===== config.mk =====
export PLATFORM = ihp-sg13g2
export DESIGN_NAME = byte_op_ctrl
export DESIGN_NICKNAME = d
export VERILOG_FILES = /design/src/rtl/byte_op_ctrl.sv
export SDC_FILE = /design/constraint.sdc
export NUM_CORES = 1
export LEC_CHECK = 0
export ABC_AREA = 1
export BUFFER_PORTS_ARGS = -buffer_cell sg13g2_buf_2
export CORE_UTILIZATION = 45
export DETAILED_ROUTE_END_ITERATION = 8
export GPL_TIMING_DRIVEN = 1
export PLACE_DENSITY = 0.85
export REMOVE_ABC_BUFFERS = 1
export SLEW_MARGIN = 40
export SYNTH_ARGS = -nofsm -noshare
export SYNTH_HDL_FRONTEND = slang
export SYNTH_SLANG_ARGS = --single-unit

===== constraint.sdc =====
create_clock -name clk -period 5.1 [get_ports clk]
set_clock_uncertainty 0.1 [all_clocks]
set_input_delay 1.02 -clock clk [delete_from_list [all_inputs] [get_ports clk]]
set_output_delay 1.02 -clock clk [all_outputs]
set_load 0.03 [all_outputs]

===== src/rtl/byte_op_ctrl.sv =====
// Sequencer for the byte-group instructions (MOVL/MOVLZ/MOVLS/MOVH/SWPB) in front of byte_manip.
// Optional feature: define BYTE_OP_FWD_EN to accept start in WRITE and forward the result being written.
module byte_op_ctrl #(
   parameter int unsigned REG_AW    = 3,
   parameter int unsigned RF_RD_LAT = 1
) (
   input  logic              clk,
   input  logic              rst,
   input  logic              start,
   input  logic [15:0]       instr,
   output logic              busy,
   output logic              done,
   output logic              illegal,
   output logic [REG_AW-1:0] rf_rd_addr,
   input  logic [15:0]       rf_rd_data,
   output logic [2:0]        bm_op,
   output logic [15:0]       bm_dst_in,
   output logic [7:0]        bm_byte,
   output logic              bm_E,
   input  logic [15:0]       bm_dst_out,
   output logic              rf_wr_en,
   output logic [REG_AW-1:0] rf_wr_addr,
   output logic [15:0]       rf_wr_data
);

   localparam int unsigned CNT_W = 2;

   typedef enum logic [2:0] {
      S_IDLE    = 3'd0,
      S_READ    = 3'd1,
      S_STROBE  = 3'd2,
      S_CAPTURE = 3'd3,
      S_WRITE   = 3'd4
   } state_t;

   state_t            state_q, state_d;
   logic [CNT_W-1:0]  cnt_q, cnt_d;
   logic              busy_q, busy_d;
   logic              done_q, done_d;
   logic              illegal_q, illegal_d;
   logic [REG_AW-1:0] rd_addr_q, rd_addr_d;
   logic [2:0]        op_q, op_d;
   logic [15:0]       dst_in_q, dst_in_d;
   logic [7:0]        byte_q, byte_d;
   logic              e_q, e_d;
   logic              wr_en_q, wr_en_d;
   logic [REG_AW-1:0] wr_addr_q, wr_addr_d;
   logic [15:0]       wr_data_q, wr_data_d;

   // Instruction decode
   logic              is_grp, is_swpb, dec_legal;
   logic [2:0]        dec_op;
   logic [7:0]        dec_byte;
   logic [REG_AW-1:0] dec_dst;

   assign is_grp    = (instr[15:13] == 3'b011);
   assign is_swpb   = (instr[15:3] == 13'b0100_1101_1000_0);
   assign dec_legal = is_grp | is_swpb;
   assign dec_op    = is_swpb ? 3'd4 : {1'b0, instr[12:11]};
   assign dec_byte  = is_swpb ? 8'h00 : instr[10:3];
   assign dec_dst   = REG_AW'(instr[2:0]);

   // End of the read phase and the value captured into bm_dst_in
   logic        rd_last, rd_done;
   logic [15:0] rd_val;
   assign rd_last = (cnt_q == CNT_W'(RF_RD_LAT - 1));

`ifdef BYTE_OP_FWD_EN
   logic fwd_q, fwd_d;
   assign rd_done = rd_last | fwd_q;
   assign rd_val  = fwd_q ? wr_data_q : rf_rd_data;
`else
   assign rd_done = rd_last;
   assign rd_val  = rf_rd_data;
`endif

   always_ff @(posedge clk or posedge rst) begin
      if (rst) begin
         state_q   <= S_IDLE;
         cnt_q     <= '0;
         busy_q    <= 1'b0;
         done_q    <= 1'b0;
         illegal_q <= 1'b0;
         rd_addr_q <= '0;
         op_q      <= '0;
         dst_in_q  <= '0;
         byte_q    <= '0;
         e_q       <= 1'b0;
         wr_en_q   <= 1'b0;
         wr_addr_q <= '0;
         wr_data_q <= '0;
`ifdef BYTE_OP_FWD_EN
         fwd_q     <= 1'b0;
`endif
      end else begin
         state_q   <= state_d;
         cnt_q     <= cnt_d;
         busy_q    <= busy_d;
         done_q    <= done_d;
         illegal_q <= illegal_d;
         rd_addr_q <= rd_addr_d;
         op_q      <= op_d;
         dst_in_q  <= dst_in_d;
         byte_q    <= byte_d;
         e_q       <= e_d;
         wr_en_q   <= wr_en_d;
         wr_addr_q <= wr_addr_d;
         wr_data_q <= wr_data_d;
`ifdef BYTE_OP_FWD_EN
         fwd_q     <= fwd_d;
`endif
      end
   end

   always_comb begin
      logic acc_ok;
      state_d   = state_q;
      cnt_d     = cnt_q;
      done_d    = 1'b0;
      illegal_d = 1'b0;
      rd_addr_d = rd_addr_q;
      op_d      = op_q;
      dst_in_d  = dst_in_q;
      byte_d    = byte_q;
      e_d       = 1'b0;
      wr_en_d   = 1'b0;
      wr_addr_d = wr_addr_q;
      wr_data_d = wr_data_q;
      acc_ok    = 1'b0;
`ifdef BYTE_OP_FWD_EN
      fwd_d     = fwd_q;
`endif

      case (state_q)
         S_IDLE: acc_ok = 1'b1;
         S_READ: begin
            if (rd_done) begin
               dst_in_d = rd_val;
               cnt_d    = '0;
               e_d      = 1'b1;
               state_d  = S_STROBE;
`ifdef BYTE_OP_FWD_EN
               fwd_d    = 1'b0;
`endif
            end else begin
               cnt_d = cnt_q + CNT_W'(1);
            end
         end
         S_STROBE: state_d = S_CAPTURE;
         S_CAPTURE: begin
            wr_data_d = bm_dst_out;
            wr_addr_d = rd_addr_q;
            wr_en_d   = 1'b1;
            done_d    = 1'b1;
            state_d   = S_WRITE;
         end
         S_WRITE: begin
            state_d = S_IDLE;
`ifdef BYTE_OP_FWD_EN
            acc_ok  = 1'b1;
`endif
         end
         default: state_d = S_IDLE;
      endcase

      // Accept a new instruction; illegal ones only raise the pulse
      if (acc_ok && start) begin
         if (dec_legal) begin
            op_d      = dec_op;
            byte_d    = dec_byte;
            rd_addr_d = dec_dst;
            cnt_d     = '0;
            state_d   = S_READ;
`ifdef BYTE_OP_FWD_EN
            fwd_d     = (state_q == S_WRITE) && (dec_dst == wr_addr_q);
`endif
         end else begin
            illegal_d = 1'b1;
         end
      end

      busy_d = (state_d != S_IDLE);
   end

   assign busy       = busy_q;
   assign done       = done_q;
   assign illegal    = illegal_q;
   assign rf_rd_addr = rd_addr_q;
   assign bm_op      = op_q;
   assign bm_dst_in  = dst_in_q;
   assign bm_byte    = byte_q;
   assign bm_E       = e_q;
   assign rf_wr_en   = wr_en_q;
   assign rf_wr_addr = wr_addr_q;
   assign rf_wr_data = wr_data_q;

endmodule


==> results list, run 1 <==
* Mean instance size in the synthesized netlist: approximately 23 sq um
- Peak Freq: approximately 530 MHz
- Kind of end point of the critical path: flip-flop
- Antenna Cells: 0
* Violations in the final reports: max-fanout violations
- Worst hold margin: 189 ps
- The clock passes through at most 2 buffers.
- Hold Path Class: flip-flop to flip-flop
- Routed wire per std cell: 26.3 microns
* Clock insertion delay at the later pin of the skew report: 320 ps
- The flow ran to the end, but the final reports show violations.
* Largest net degree at the start of global routing: 17
* Crit-path max FO: 8
- At the worst endpoint, the required time is between 5000 and 6000 ps.
* Final nets: 370
- Total setup buffers inserted after CTS: 0
- Final number of max-transition violations: 0
- Standard cell with the maximum stage delay on the critical path: sg13g2_buf_1
- The number of hold violations in the final report is 0.
- Synthesis handed over a netlist of ~190 instances.
- Total number of H-tree levels: 4
* Number of maximum-capacitance violations: 0
- The design draws 1.88 mW.
* Final weighted congestion in routability-driven placement: about 0.57
- In the layout the commonest cells are sg13g2_buf_2, sg13g2_dfrbpq_1, sg13g2_mux2_1.
* Chip Height: between 100 and 150 microns
- The library cell used most frequently in the layout, excluding fill and tap cells, is sg13g2_buf_2.
- The final layout contains routed wiring with a total length of ~8500 microns.
* Top-level I/O count: roughly 110
- Proportion of total power due to net switching: 27.6%
- Number of max-fanout violations in the final report: 1
* Post-synthesis cell area: 0.00425 sq mm
- Cell internal power was estimated by the tool at roughly 1.4 mW.
- Unrepaired setup endpoints after global routing: false
* Floorplan core area: between 0.009 and 0.01 sq mm
- The die is between 100 and 150 microns wide.
* Area of all placed cells without fillers: 0.00566 sq mm
- For this block, the initial DRC count from the detailed router was 112.
- In this run the register-to-register setup slack is 3770 ps.
- Yosys reg bits: 57
- Actual slew at the worst max-slew pin: about 260 ps
- Grt total ovfl: 0
* Root buf cell: sg13g2_buf_4
- Setup Viol. Count Final: 0
- The worst setup path is launched from an input pin.
* Final ANT Viol Nets: 0
- Seq/Total Area, Yosys: 65.6%
* Via count of the first global-routing pass: roughly 1900
- Sequential power share: 50.6%
- Count of buffers inserted at the top-level ports: ~100
- After detailed routing, the number of vias per cell comes to between 5 and 6.
* Antenna violations before repair: 0
- Portion of total power attributed to combinational logic: roughly 30%
- Data arrives at the worst endpoint at about 2000 ps.
- The worst path uses between 30% and 40% of the clock period.
* Crit-path cells: buf_2 -> nor2_1 -> nand2_1 -> nor2b_2 -> nand2_2 -> nand2_2 -> nand2_2 -> buf_1 -> buf_1 -> inv_1 -> nor2_1
- The largest single stage delay on the critical path is ~180 ps.
* Taps Inserted: 0
- The area growth from synthesis to layout is 33.1%.
- Placement-stage cell area: 0.00523 sq mm
* Dominant cell type by count on the critical path: sg13g2_nand2_2
- Residual DRC count: 0
- For this run, the number of Yosys warnings is 1.
- Via count: 1720
- Clock-pin slew was measured on the worst setup and hold paths at 30 ps.
- IR analysis of the VDD net gives a maximum drop of about 2.6 mV.
* Time the worst path needs with I/O delays and setup: between 1500 and 2000 ps
- Leakage power figure: between 200 and 300 nW
- The HPWL after detailed placement is between 6000 and 7000 microns.
- Wire length of the first global-routing pass: about 13000 microns
- The first detailed-routing pass ran for 4 iterations.
- Global routing consumed, over all layers together, about 7% of the routing resources.
- Total power per unit cell area: 332 mW/mm^2
* Final-layout setup total negative slack: 0 ps
- Die Area: 0.0175 sq mm
* Number of gates resized after cts: 0
- The synthesized netlist contains 20 unique library cells.
* Clock share of power: approximately a fifth
- CTS tree: done
- Clock tree synthesis inserted a total of 17 buffers.
- Max-Slew Margin vs Limit: about nine tenths
- The initial utilization of the core area, before any placement, comes to between 40% and 50%.
* Placement row count: 25
- Of the cells placed in the final design, the portion with a size suffix greater than 1 is a little over two fifths.
- Startpoint-to-endpoint class of the critical path: input pin to flip-flop
- Sw Pwr: about 520 uW
- In this run, post-CTS hold repair placed 0 buffers.
- The clock net in this run drives a total of between 50 and 60 sinks.
## worst paths after layout
| path | start | endpoint | depth (start not counted) |
|---|---|---|---|
| worst min register to register | bm_op[0] | bm_op[0] | 2 |
| worst min-delay path | bm_op[0] | bm_op[0] | 2 |
| min in group asynchronous | rst | rf_wr_data[1] | 2 |
| worst max-delay path | instr[12] | cnt_q[0] | 11 |
| worst max register to register | state_q[0] | cnt_q[0] | 8 |
| max in group asynchronous | rst | bm_dst_in[10] | 4 |
## metrics by stage
stage	std cells	setup slack, ps	util (%)
final	324	3200	61.8
after global routing	324	3130	61.8
after CTS	324	3220	61.8
after detailed placement	300	2870	57.1
after global placement	300	2940	57.1
after floorplan	178	2770	-
## state kept, by name, indices dropped and copies added (netlist names)
signal / flops
busy: 1
rf_wr_data: 16
illegal: 1
bm_byte: 8
bm_dst_in: 16
rf_wr_addr: 3
bm_E: 1
state_q: 3
cnt_q: 2
bm_op: 3
rf_rd_addr: 3
## area by class of cell
type | instances | area (sq um)
fill | 459 | 3500
inverter | 10 | 56.2
timing repair buffer | 122 | 1070
sequential | 57 | 2790
clock inverter | 7 | 38.1
multi-input combinational | 111 | 1310
clock buffer | 17 | 392
## worst max-delay path: cells and delay by family
family                 cells  cell delay, ps
buffers and inverters      4             470
AND/OR/NAND/NOR            7             510
## metal layers
metal,up-vias,part of all wire [%],routed length (microns),GRT usage (%)
Metal1,938,-,-,-
Metal2,770,54,4580,17.5
Metal3,12,46,3930,11.4
Metal4,0,0.29,25,0
Metal5,-,0,0,0
## cell families (layout without fill, tap and decap cells)
group           after synthesis  count (layout)  synth area share, %
simple gates                 74              74                 15.3
buf+inv                      18             156                 3.58
xor+xnor                      1               1                0.341
mux                          35              35                 14.9
compound gates                1               1                0.213
flops                        57              57                 65.6
## Yosys cell counts
| cell type | n | area share, % |
|---|---|---|
| sg13g2_dfrbpq_1 | 57 | 66 |
| sg13g2_mux2_1 | 35 | 15 |
| sg13g2_nand2_1 | 30 | 5.1 |
| sg13g2_nand3_1 | 12 | 2.6 |
| sg13g2_nand2_2 | 11 | 2.8 |
| sg13g2_inv_1 | 9 | 1.2 |
| sg13g2_nor2_1 | 6 | 1.0 |
| sg13g2_buf_2 | 4 | 0.85 |
| sg13g2_nand4_1 | 4 | 1.0 |
| sg13g2_nor2_2 | 4 | 1.0 |
| sg13g2_nor2b_1 | 4 | 0.85 |
| sg13g2_buf_4 | 2 | 0.68 |
| sg13g2_buf_1 | 1 | 0.17 |
| sg13g2_buf_8 | 1 | 0.55 |
| sg13g2_inv_2 | 1 | 0.17 |
| sg13g2_nor2b_2 | 1 | 0.30 |
| sg13g2_nor3_1 | 1 | 0.21 |
| sg13g2_nor3_2 | 1 | 0.38 |
| sg13g2_o21ai_1 | 1 | 0.21 |
| sg13g2_xor2_1 | 1 | 0.34 |
## power by group through the flow
stage	registers (mW)	clock network [mW]	logic [mW]
after global placement	0.950	0	0.565
final	0.951	0.367	0.562
after global routing	0.966	0.398	0.604
after detailed placement	0.957	0	0.570
after CTS	0.953	0.375	0.575
after floorplan	1.12	0	0.181
No activity file was read; power rests on OpenSTA's default activity.
==> run 2, diff against run 1 <==
- ABC_AREA: 1 -> 0
- CORE_UTILIZATION: 45 -> 44
- PLACE_DENSITY: 0.85 -> 0.86
- clock period: 5.1 -> 1.6 ns (I/O delays scaled with it)
==> results list, run 2 <==
- Critical path data required time: 1700 ps (-3510 ps)
* Fillers: 506 (+10%)
- The total routing resource utilization after global routing is 7.30% (+0.24 points).
- The mean cell area of the mapped netlist was 23.0 sq um (+0.41%).
- Total power per unit cell area: 960 mW/mm^2 (+190%)
- The worst setup path is captured at a flip-flop.
- Antenna Cells: 0 (unchanged)
- The post-detailed-route DRC marker count was 0 (unchanged).
- The quantity of hold-fixing buffers added after cts was 0 (unchanged).
- Number of distinct library cells after synthesis: 28 (+40%)
* Chip Height: 135 microns (+2.0%)
* CTS tree: done
- The worst setup path is of the flip-flop to flip-flop kind.
- Grt total ovfl: 0 (unchanged)
- Syn-to-layout area delta: 33.5%
- Final nets: 381 (+3.0%)
- Setup Viol. Count Final: 0 (unchanged)
- Final number of max-transition violations: 0 (unchanged)
- Leakage power figure: 286 nW (+8.9%)
- Worst hold margin: 87.4 ps (-101 ps)
- By area the synthesized netlist is led by sg13g2_dfrbpq_1, sg13g2_mux2_1, sg13g2_a22oi_1.
* Wire length of the first global-routing pass: 14300 microns (+7.9%)
- The number of antenna violations at the first check in global routing is 0 (unchanged).
- The final critical path takes up about four fifths of the cycle.
* Sequential cell area: 0.00279 sq mm (unchanged)
- The count of yosys warnings during synthesis came to 1 (unchanged).
- IR drop worst, VDD: 4.63 mV (+80%)
- The Metal3 wire length was 3950 microns (+0.66%).
- The wire length reported by the detailed router was 9290 microns (+8.8%).
- Post-detail-place hpwl: 7470 microns (+8.9%)
* Starting Density: 44.9% (-1.5 points)
* Most frequent cells after synthesis: sg13g2_dfrbpq_1, sg13g2_mux2_1, sg13g2_o21ai_1
- Primary FF master, synth: sg13g2_dfrbpq_1
- Yosys reg bits: 57 (unchanged)
- The number of clock sinks was 57 (unchanged).
- Peak Freq: 766 MHz
* Iteration count of the initial detailed-routing pass: 4 (unchanged)
* Routed wire per std cell: 27.7 microns (+5.2%)
* Total power consumption of the routed design: 5.63 mW (+200%)
* Sum of routed wire segments on Metal2: 5210 microns (+14%)
* 1st-iter DRT viols: 127 (+13%)
* Max-Slew Margin vs Limit: 87.1% (-2.6 points)
- Via count normalized by instance count: 5.65 (+6.4%)
- The final total negative setup slack is 0 ps (unchanged).
- Area used by multi-input combinational logic: 0.00144 sq mm (+9.8%)
* Setup crit start kind: flip-flop
- The horizontal die dimension is 135 microns (+2.0%).
- The count of max-cap constraint violations is 0 (unchanged).
- Clock insertion delay at the later pin of the skew report: 320 ps (about the same)
- The CTS buffer count was 17 (unchanged).
* Fraction of final layout cells with drive strength greater than 1: 39.1% (-3.8 points)
* Violations in the final reports: max-fanout violations
* Post-synthesis cell area: 0.00439 sq mm (+3.1%)
* Placement row count: 26 (+4.0%)
- Number of gates resized after cts: 0 (unchanged)
* Crit-path max FO: 8 (unchanged)
- The die footprint was 0.0182 sq mm (+4.0%).
- The well-tap cell count is 0 (unchanged).
- Reg2reg setup slack: 300 ps (-3470 ps)
- Cell with the most instances after synthesis: sg13g2_dfrbpq_1
- The highest metal layer carrying signal wires in the routed design is Metal4.
* Number of max-fanout violations in the final report: 1 (unchanged)
- The core area was 0.00977 sq mm (+6.6%).
* Largest net degree at the start of global routing: 17 (unchanged)
- The data arrival at the endpoint of the critical path came to 1410 ps (-600 ps).
- Hold Path Class: input pin to flip-flop
- Count of buffers inserted at the top-level ports: 104 (unchanged)
- The via count of the first global-routing pass came to 2087 (+9.5%).
- Cell count after synthesis: 191 (+2.7%)
- Most frequent standard cell in the layout excluding fill and tap cells: sg13g2_buf_2
- The run finished, with violations left.
- The clock transition time at the flip-flop clock pins of the worst setup and hold paths is 30 ps (about the same).
- Most frequent cells in the layout: sg13g2_buf_2, sg13g2_dfrbpq_1, sg13g2_mux2_1
- Clk buf depth: 2 (unchanged)
- The worst-margin pin slew was 322 ps (+64.0 ps).
* Top cell type by total area after synthesis: sg13g2_dfrbpq_1
* Fraction of post-synthesis cell area in the top cell type by area: 63.7% (-2.0 points)
* Final ANT Viol Nets: 0 (unchanged)
- The number of top-level pins came to 105 (unchanged).
* Final weighted congestion in routability-driven placement: 0.522 (-8.5%)
- Total setup buffers inserted after CTS: 0 (unchanged)
- Total number of H-tree levels: 4 (unchanged)
* Unrepaired setup endpoints after global routing: false
- CTS placed an instance of sg13g2_buf_4 at the clock tree root.
- Time the worst path needs with I/O delays and setup: 1300 ps
- Seq/Total Area, Yosys: 63.7% (-2.0 points)
* Via count: 1892 (+10%)
- The number of hold violations in the final report came to 0 (unchanged).
- The sum of Metal4 wire segment lengths after detailed routing came to 126 microns (+400%).
-- run 2: stage by stage --
stage / util [%] / instances / setup slack [ps] / instance area, sq um
finish: 60.0 / 335 / 295 / 5860
global route: 60.0 / 335 / 185 / 5860
CTS: 60.0 / 335 / 292 / 5860
detailed placement: 55.6 / 311 / 229 / 5430
global placement: 55.6 / 311 / 262 / 5430
floorplan: - / 180 / -27.1 / 4270
-- run 2: final cells by class --
cell class / count / area share (%)
repair buffers: 131 / 19.7
clock buffers: 17 / 6.69
clock inverters: 7 / 0.650
multi-input cells: 115 / 24.6
flip-flops and latches: 57 / 47.7
inverters: 8 / 0.743
-- run 2: critical path, stage by stage, from the launching register on --
cell	delay (ps)
sg13g2_dfrbpq_1	260
sg13g2_nand2b_1	150
sg13g2_nor2_1	100
sg13g2_and2_1	150
sg13g2_buf_1	220
sg13g2_mux2_1	210
-- run 2: path summary, 6_finish.rpt --
path / from / end / cells past startpoint
min reg2reg: bm_op[1] / bm_op[1] / 2
min in group asynchronous: rst / rf_wr_data[3] / 2
max: state_q[0] / bm_dst_in[15] / 5
min: bm_dst_out[2] / rf_wr_data[2] / 2
max reg2reg: state_q[0] / bm_dst_in[15] / 5
max in group asynchronous: rst / bm_op[0] / 4
-- run 2: logic make-up (layout without fill, tap and decap cells) --
| family | after synthesis | in the layout | synth area share, % |
|---|---|---|---|
| mux | 35 | 35 | 14.5 |
| buf+inv | 19 | 163 | 3.56 |
| xor+xnor | 1 | 1 | 0.331 |
| flops | 57 | 57 | 63.7 |
| compound gates | 34 | 34 | 7.85 |
| simple gates | 45 | 45 | 10.1 |
-- run 2: power breakdown --
part	switching [mW]	internal, mW
Combinational	0.899	0.716
Sequential	0.203	2.64
Clock	0.405	0.763
-- run 2: routing by layer --
layer   global-route usage [%]  vias to the layer above
Metal1                       -                     1007
Metal2                    19.2                      853
Metal3                    10.9                       32
Metal4                   0.130                        0
Metal5                       0                        -
==> run 3, diff against run 2 <==
- ABC_AREA: 0 -> 1
- PLACE_DENSITY: 0.86 -> 0.87
- clock period: 1.6 -> 1.17 ns (I/O delays scaled with it)
==> results list, run 3 (synthesis results as in run 1) <==
- Antenna Cells: 0 (unchanged)
- The leakage power of the design came to 236 nW (-17%).
- The final count of pins violating max slew was 0 (unchanged).
- Taps Inserted: 0 (unchanged)
* Starting Density: 46.0% (+1.1 points)
- Share of the cycle needed by the critical path after routing: 96.4%
* Area used by multi-input combinational logic: 0.00131 sq mm (-9.0%)
- The number of DRC markers after the initial detailed-route iteration was 116 (-8.7%).
* Via count: 1995 (+5.4%)
- The detailed placement HPWL is 6940 microns (-7.1%).
- The clock network latency to the later pin of the worst-skew pair is 320 ps (about the same).
* Routed wire per std cell: 26.8 microns (-3.3%)
- The total power was 8.35 mW (+48%).
- Number of maximum-capacitance violations: 0 (unchanged)
- Root buf cell: sg13g2_buf_4
* Via count of the first global-routing pass: 2008 (-3.8%)
- The final reports fail on max-fanout violations.
* Crit-path max FO: 4 (-4)
- The maximum level of the CTS H-tree came to 4 (unchanged).
- The delay contributed by the slowest stage of the critical path came to 370 ps (+110 ps).
* Wire length of the first global-routing pass: 13700 microns (-4.2%)
- The critical path required time is 1280 ps (-420 ps).
- Peak Freq: 886 MHz
- The worst hold path begins at rf_rd_data[2].
- The peak supply drop is 10.4 mV (+120%).
- Clk buf depth: 2 (unchanged)
* Die Area: 0.0178 sq mm (-2.2%)
* Final hold viol count: 0 (unchanged)
- The final hold slack came to 19.7 ps (-67.7 ps).
* End-of-flow core utilization: 70.3% (+10 points)
* Clock sink count: 57 (unchanged)
- The final count of negative-setup-slack endpoints is 0 (unchanged).
* Fillers: 389 (-23%)
* Reg2reg end: bm_dst_in[4]
- The number of antenna violations at the first check in global routing is 0 (unchanged).
- The cell area after placement is 0.00534 sq mm (-1.7%).
- Actual slew at the worst max-slew pin: 199 ps (-123 ps)
- The total routing resource utilization after global routing came to 7.26% (-0.043 points).
- The flow ran to the end, but the final reports show violations.
- The max-fanout violation count is 1 (unchanged).
* Kind of end point of the critical path: flip-flop
* Total wire length after detailed routing: 10100 microns (+8.8%)
- Number of clock buffers inserted by TritonCTS: 17 (unchanged)
- The tightest min-delay check is of the input pin to flip-flop type.
- Floorplan core area: 0.00925 sq mm (-5.2%)
- From synthesis to final layout, the design area changed by 52.8%.
- Chip Height: 133 microns (-1.1%)
* Hold endpoint: bm_dst_in[2]
- Max-Slew Margin vs Limit: 92.0% (+4.9 points)
- The routed via count divided by cell count is 5.29 (-6.3%).
- The final cell area excluding filler cells was 0.00650 sq mm (+11%).
- Final nets: 423 (+11%)
* Placement row count: 25 (-3.8%)
- The largest individual stage delay along the critical path comes from the cell sg13g2_dlygate4sd3_1.
- The final antenna-violating net count is 0 (unchanged).
* Count of buffers inserted at the top-level ports: 104 (unchanged)
* Final weighted congestion in routability-driven placement: 0.551 (+5.5%)
- The overall overflow remaining after global route came to 0 (unchanged).
- The worst register-to-register path begins at state_q[0].
* CTS tree: done
- Sequential cell area: 0.00279 sq mm (unchanged)
- The count of cells along the worst hold path was 2 (unchanged).
- The data arrival at the endpoint of the critical path came to 1240 ps (-170 ps).
- Time the worst path needs with I/O delays and setup: between 1000 and 1500 ps
* Dominant cell type by count on the critical path: sg13g2_nand2_2
- Fraction of final layout cells with drive strength greater than 1: 39.8% (+0.68 points)
- The worst setup slack for register-to-register paths was 70 ps (-230 ps).
- The post-detailed-route DRC marker count is 0 (unchanged).
- The signal on the critical path passes through dlygate4sd3_1 -> nand3_1 -> nor2_2 -> nand2_2 -> nand2_2 -> nand2_2 -> buf_2 -> nand2_1 -> nand2_1.
* FF-to-FF path depth: 5 (unchanged)
- The final total negative setup slack was 0 ps (unchanged).
- The horizontal die dimension was 133 microns (-1.1%).
* Top-level I/O count: 105 (unchanged)
- The pin count of the biggest net entering global routing is 17 (unchanged).
* Total power per unit cell area: 1280 mW/mm^2 (+34%)
* Setup crit start kind: input pin
* Iteration count of the initial detailed-routing pass: 4 (unchanged)
- The clock transition time at the flip-flop clock pins of the worst setup and hold paths is 30 ps (about the same).
* Most frequent standard cell in the layout excluding fill and tap cells: sg13g2_buf_2
- In the layout the commonest cells are sg13g2_buf_2, sg13g2_dfrbpq_1, sg13g2_dlygate4sd3_1.
- The setup path with the least slack is of type input pin to flip-flop.
## run 3: repair_timing
| action | 4_1_cts | 5_1_grt |
|---|---|---|
| setup endpoints to repair | 0 | 24 |
| setup buffers | 0 | 3 |
| gates resized for setup | 0 | 7 |
| hold buffers | 26 | 17 |
| hold endpoints to repair | 26 | 17 |
## run 3: worst max path at each step
stage | to | start | slack [ps] | depth (start not counted)
global placement | bm_byte[6] | instr[5] | 50 | 10
floorplan | bm_E | rst | -370 | 1
detailed placement | bm_byte[5] | instr[14] | 20 | 10
global route | bm_op[2] | instr[10] | -20 | 9
CTS | bm_byte[6] | instr[11] | 20 | 10
finish | bm_op[2] | instr[11] | 40 | 9
## run 3: report_power, final
part / total [mW] / switching, mW / internal [mW]
sequential: 4.14 / 0.302 / 3.84
clock: 1.59 / 0.550 / 1.04
combinational: 2.62 / 1.46 / 1.15
total: 8.35 / 2.32 / 6.04
## run 3: area by class of cell
type / count / share of cell area (%)
flip-flops and latches: 57 / 42.9
repair buffers: 175 / 29.4
multi-input cells: 111 / 20.1
clock buffers: 17 / 6.03
inverters: 10 / 0.865
clock inverters: 7 / 0.586
## run 3: metrics by stage
stage / std cells / setup slack (ps)
2_1_floorplan: 178 / -371
3_3_place_gp: 309 / 49.3
3_5_place_dp: 309 / 16.0
4_1_cts: 359 / 18.8
5_1_grt: 377 / -23.6
6_report: 377 / 41.9
## run 3: critical path: cells and delay by family
kind	cells	cell delay (ps)
buf+inv	2	500
simple gates	7	500
## run 3: routing by layer
layer   routed length [microns]  part of all wire (%)  global-route usage (%)
Metal2                     5620                    56                    18.5
Metal4                      248                   2.5                       0
Metal5                        0                     0                       0
Metal3                     4230                    42                    11.4
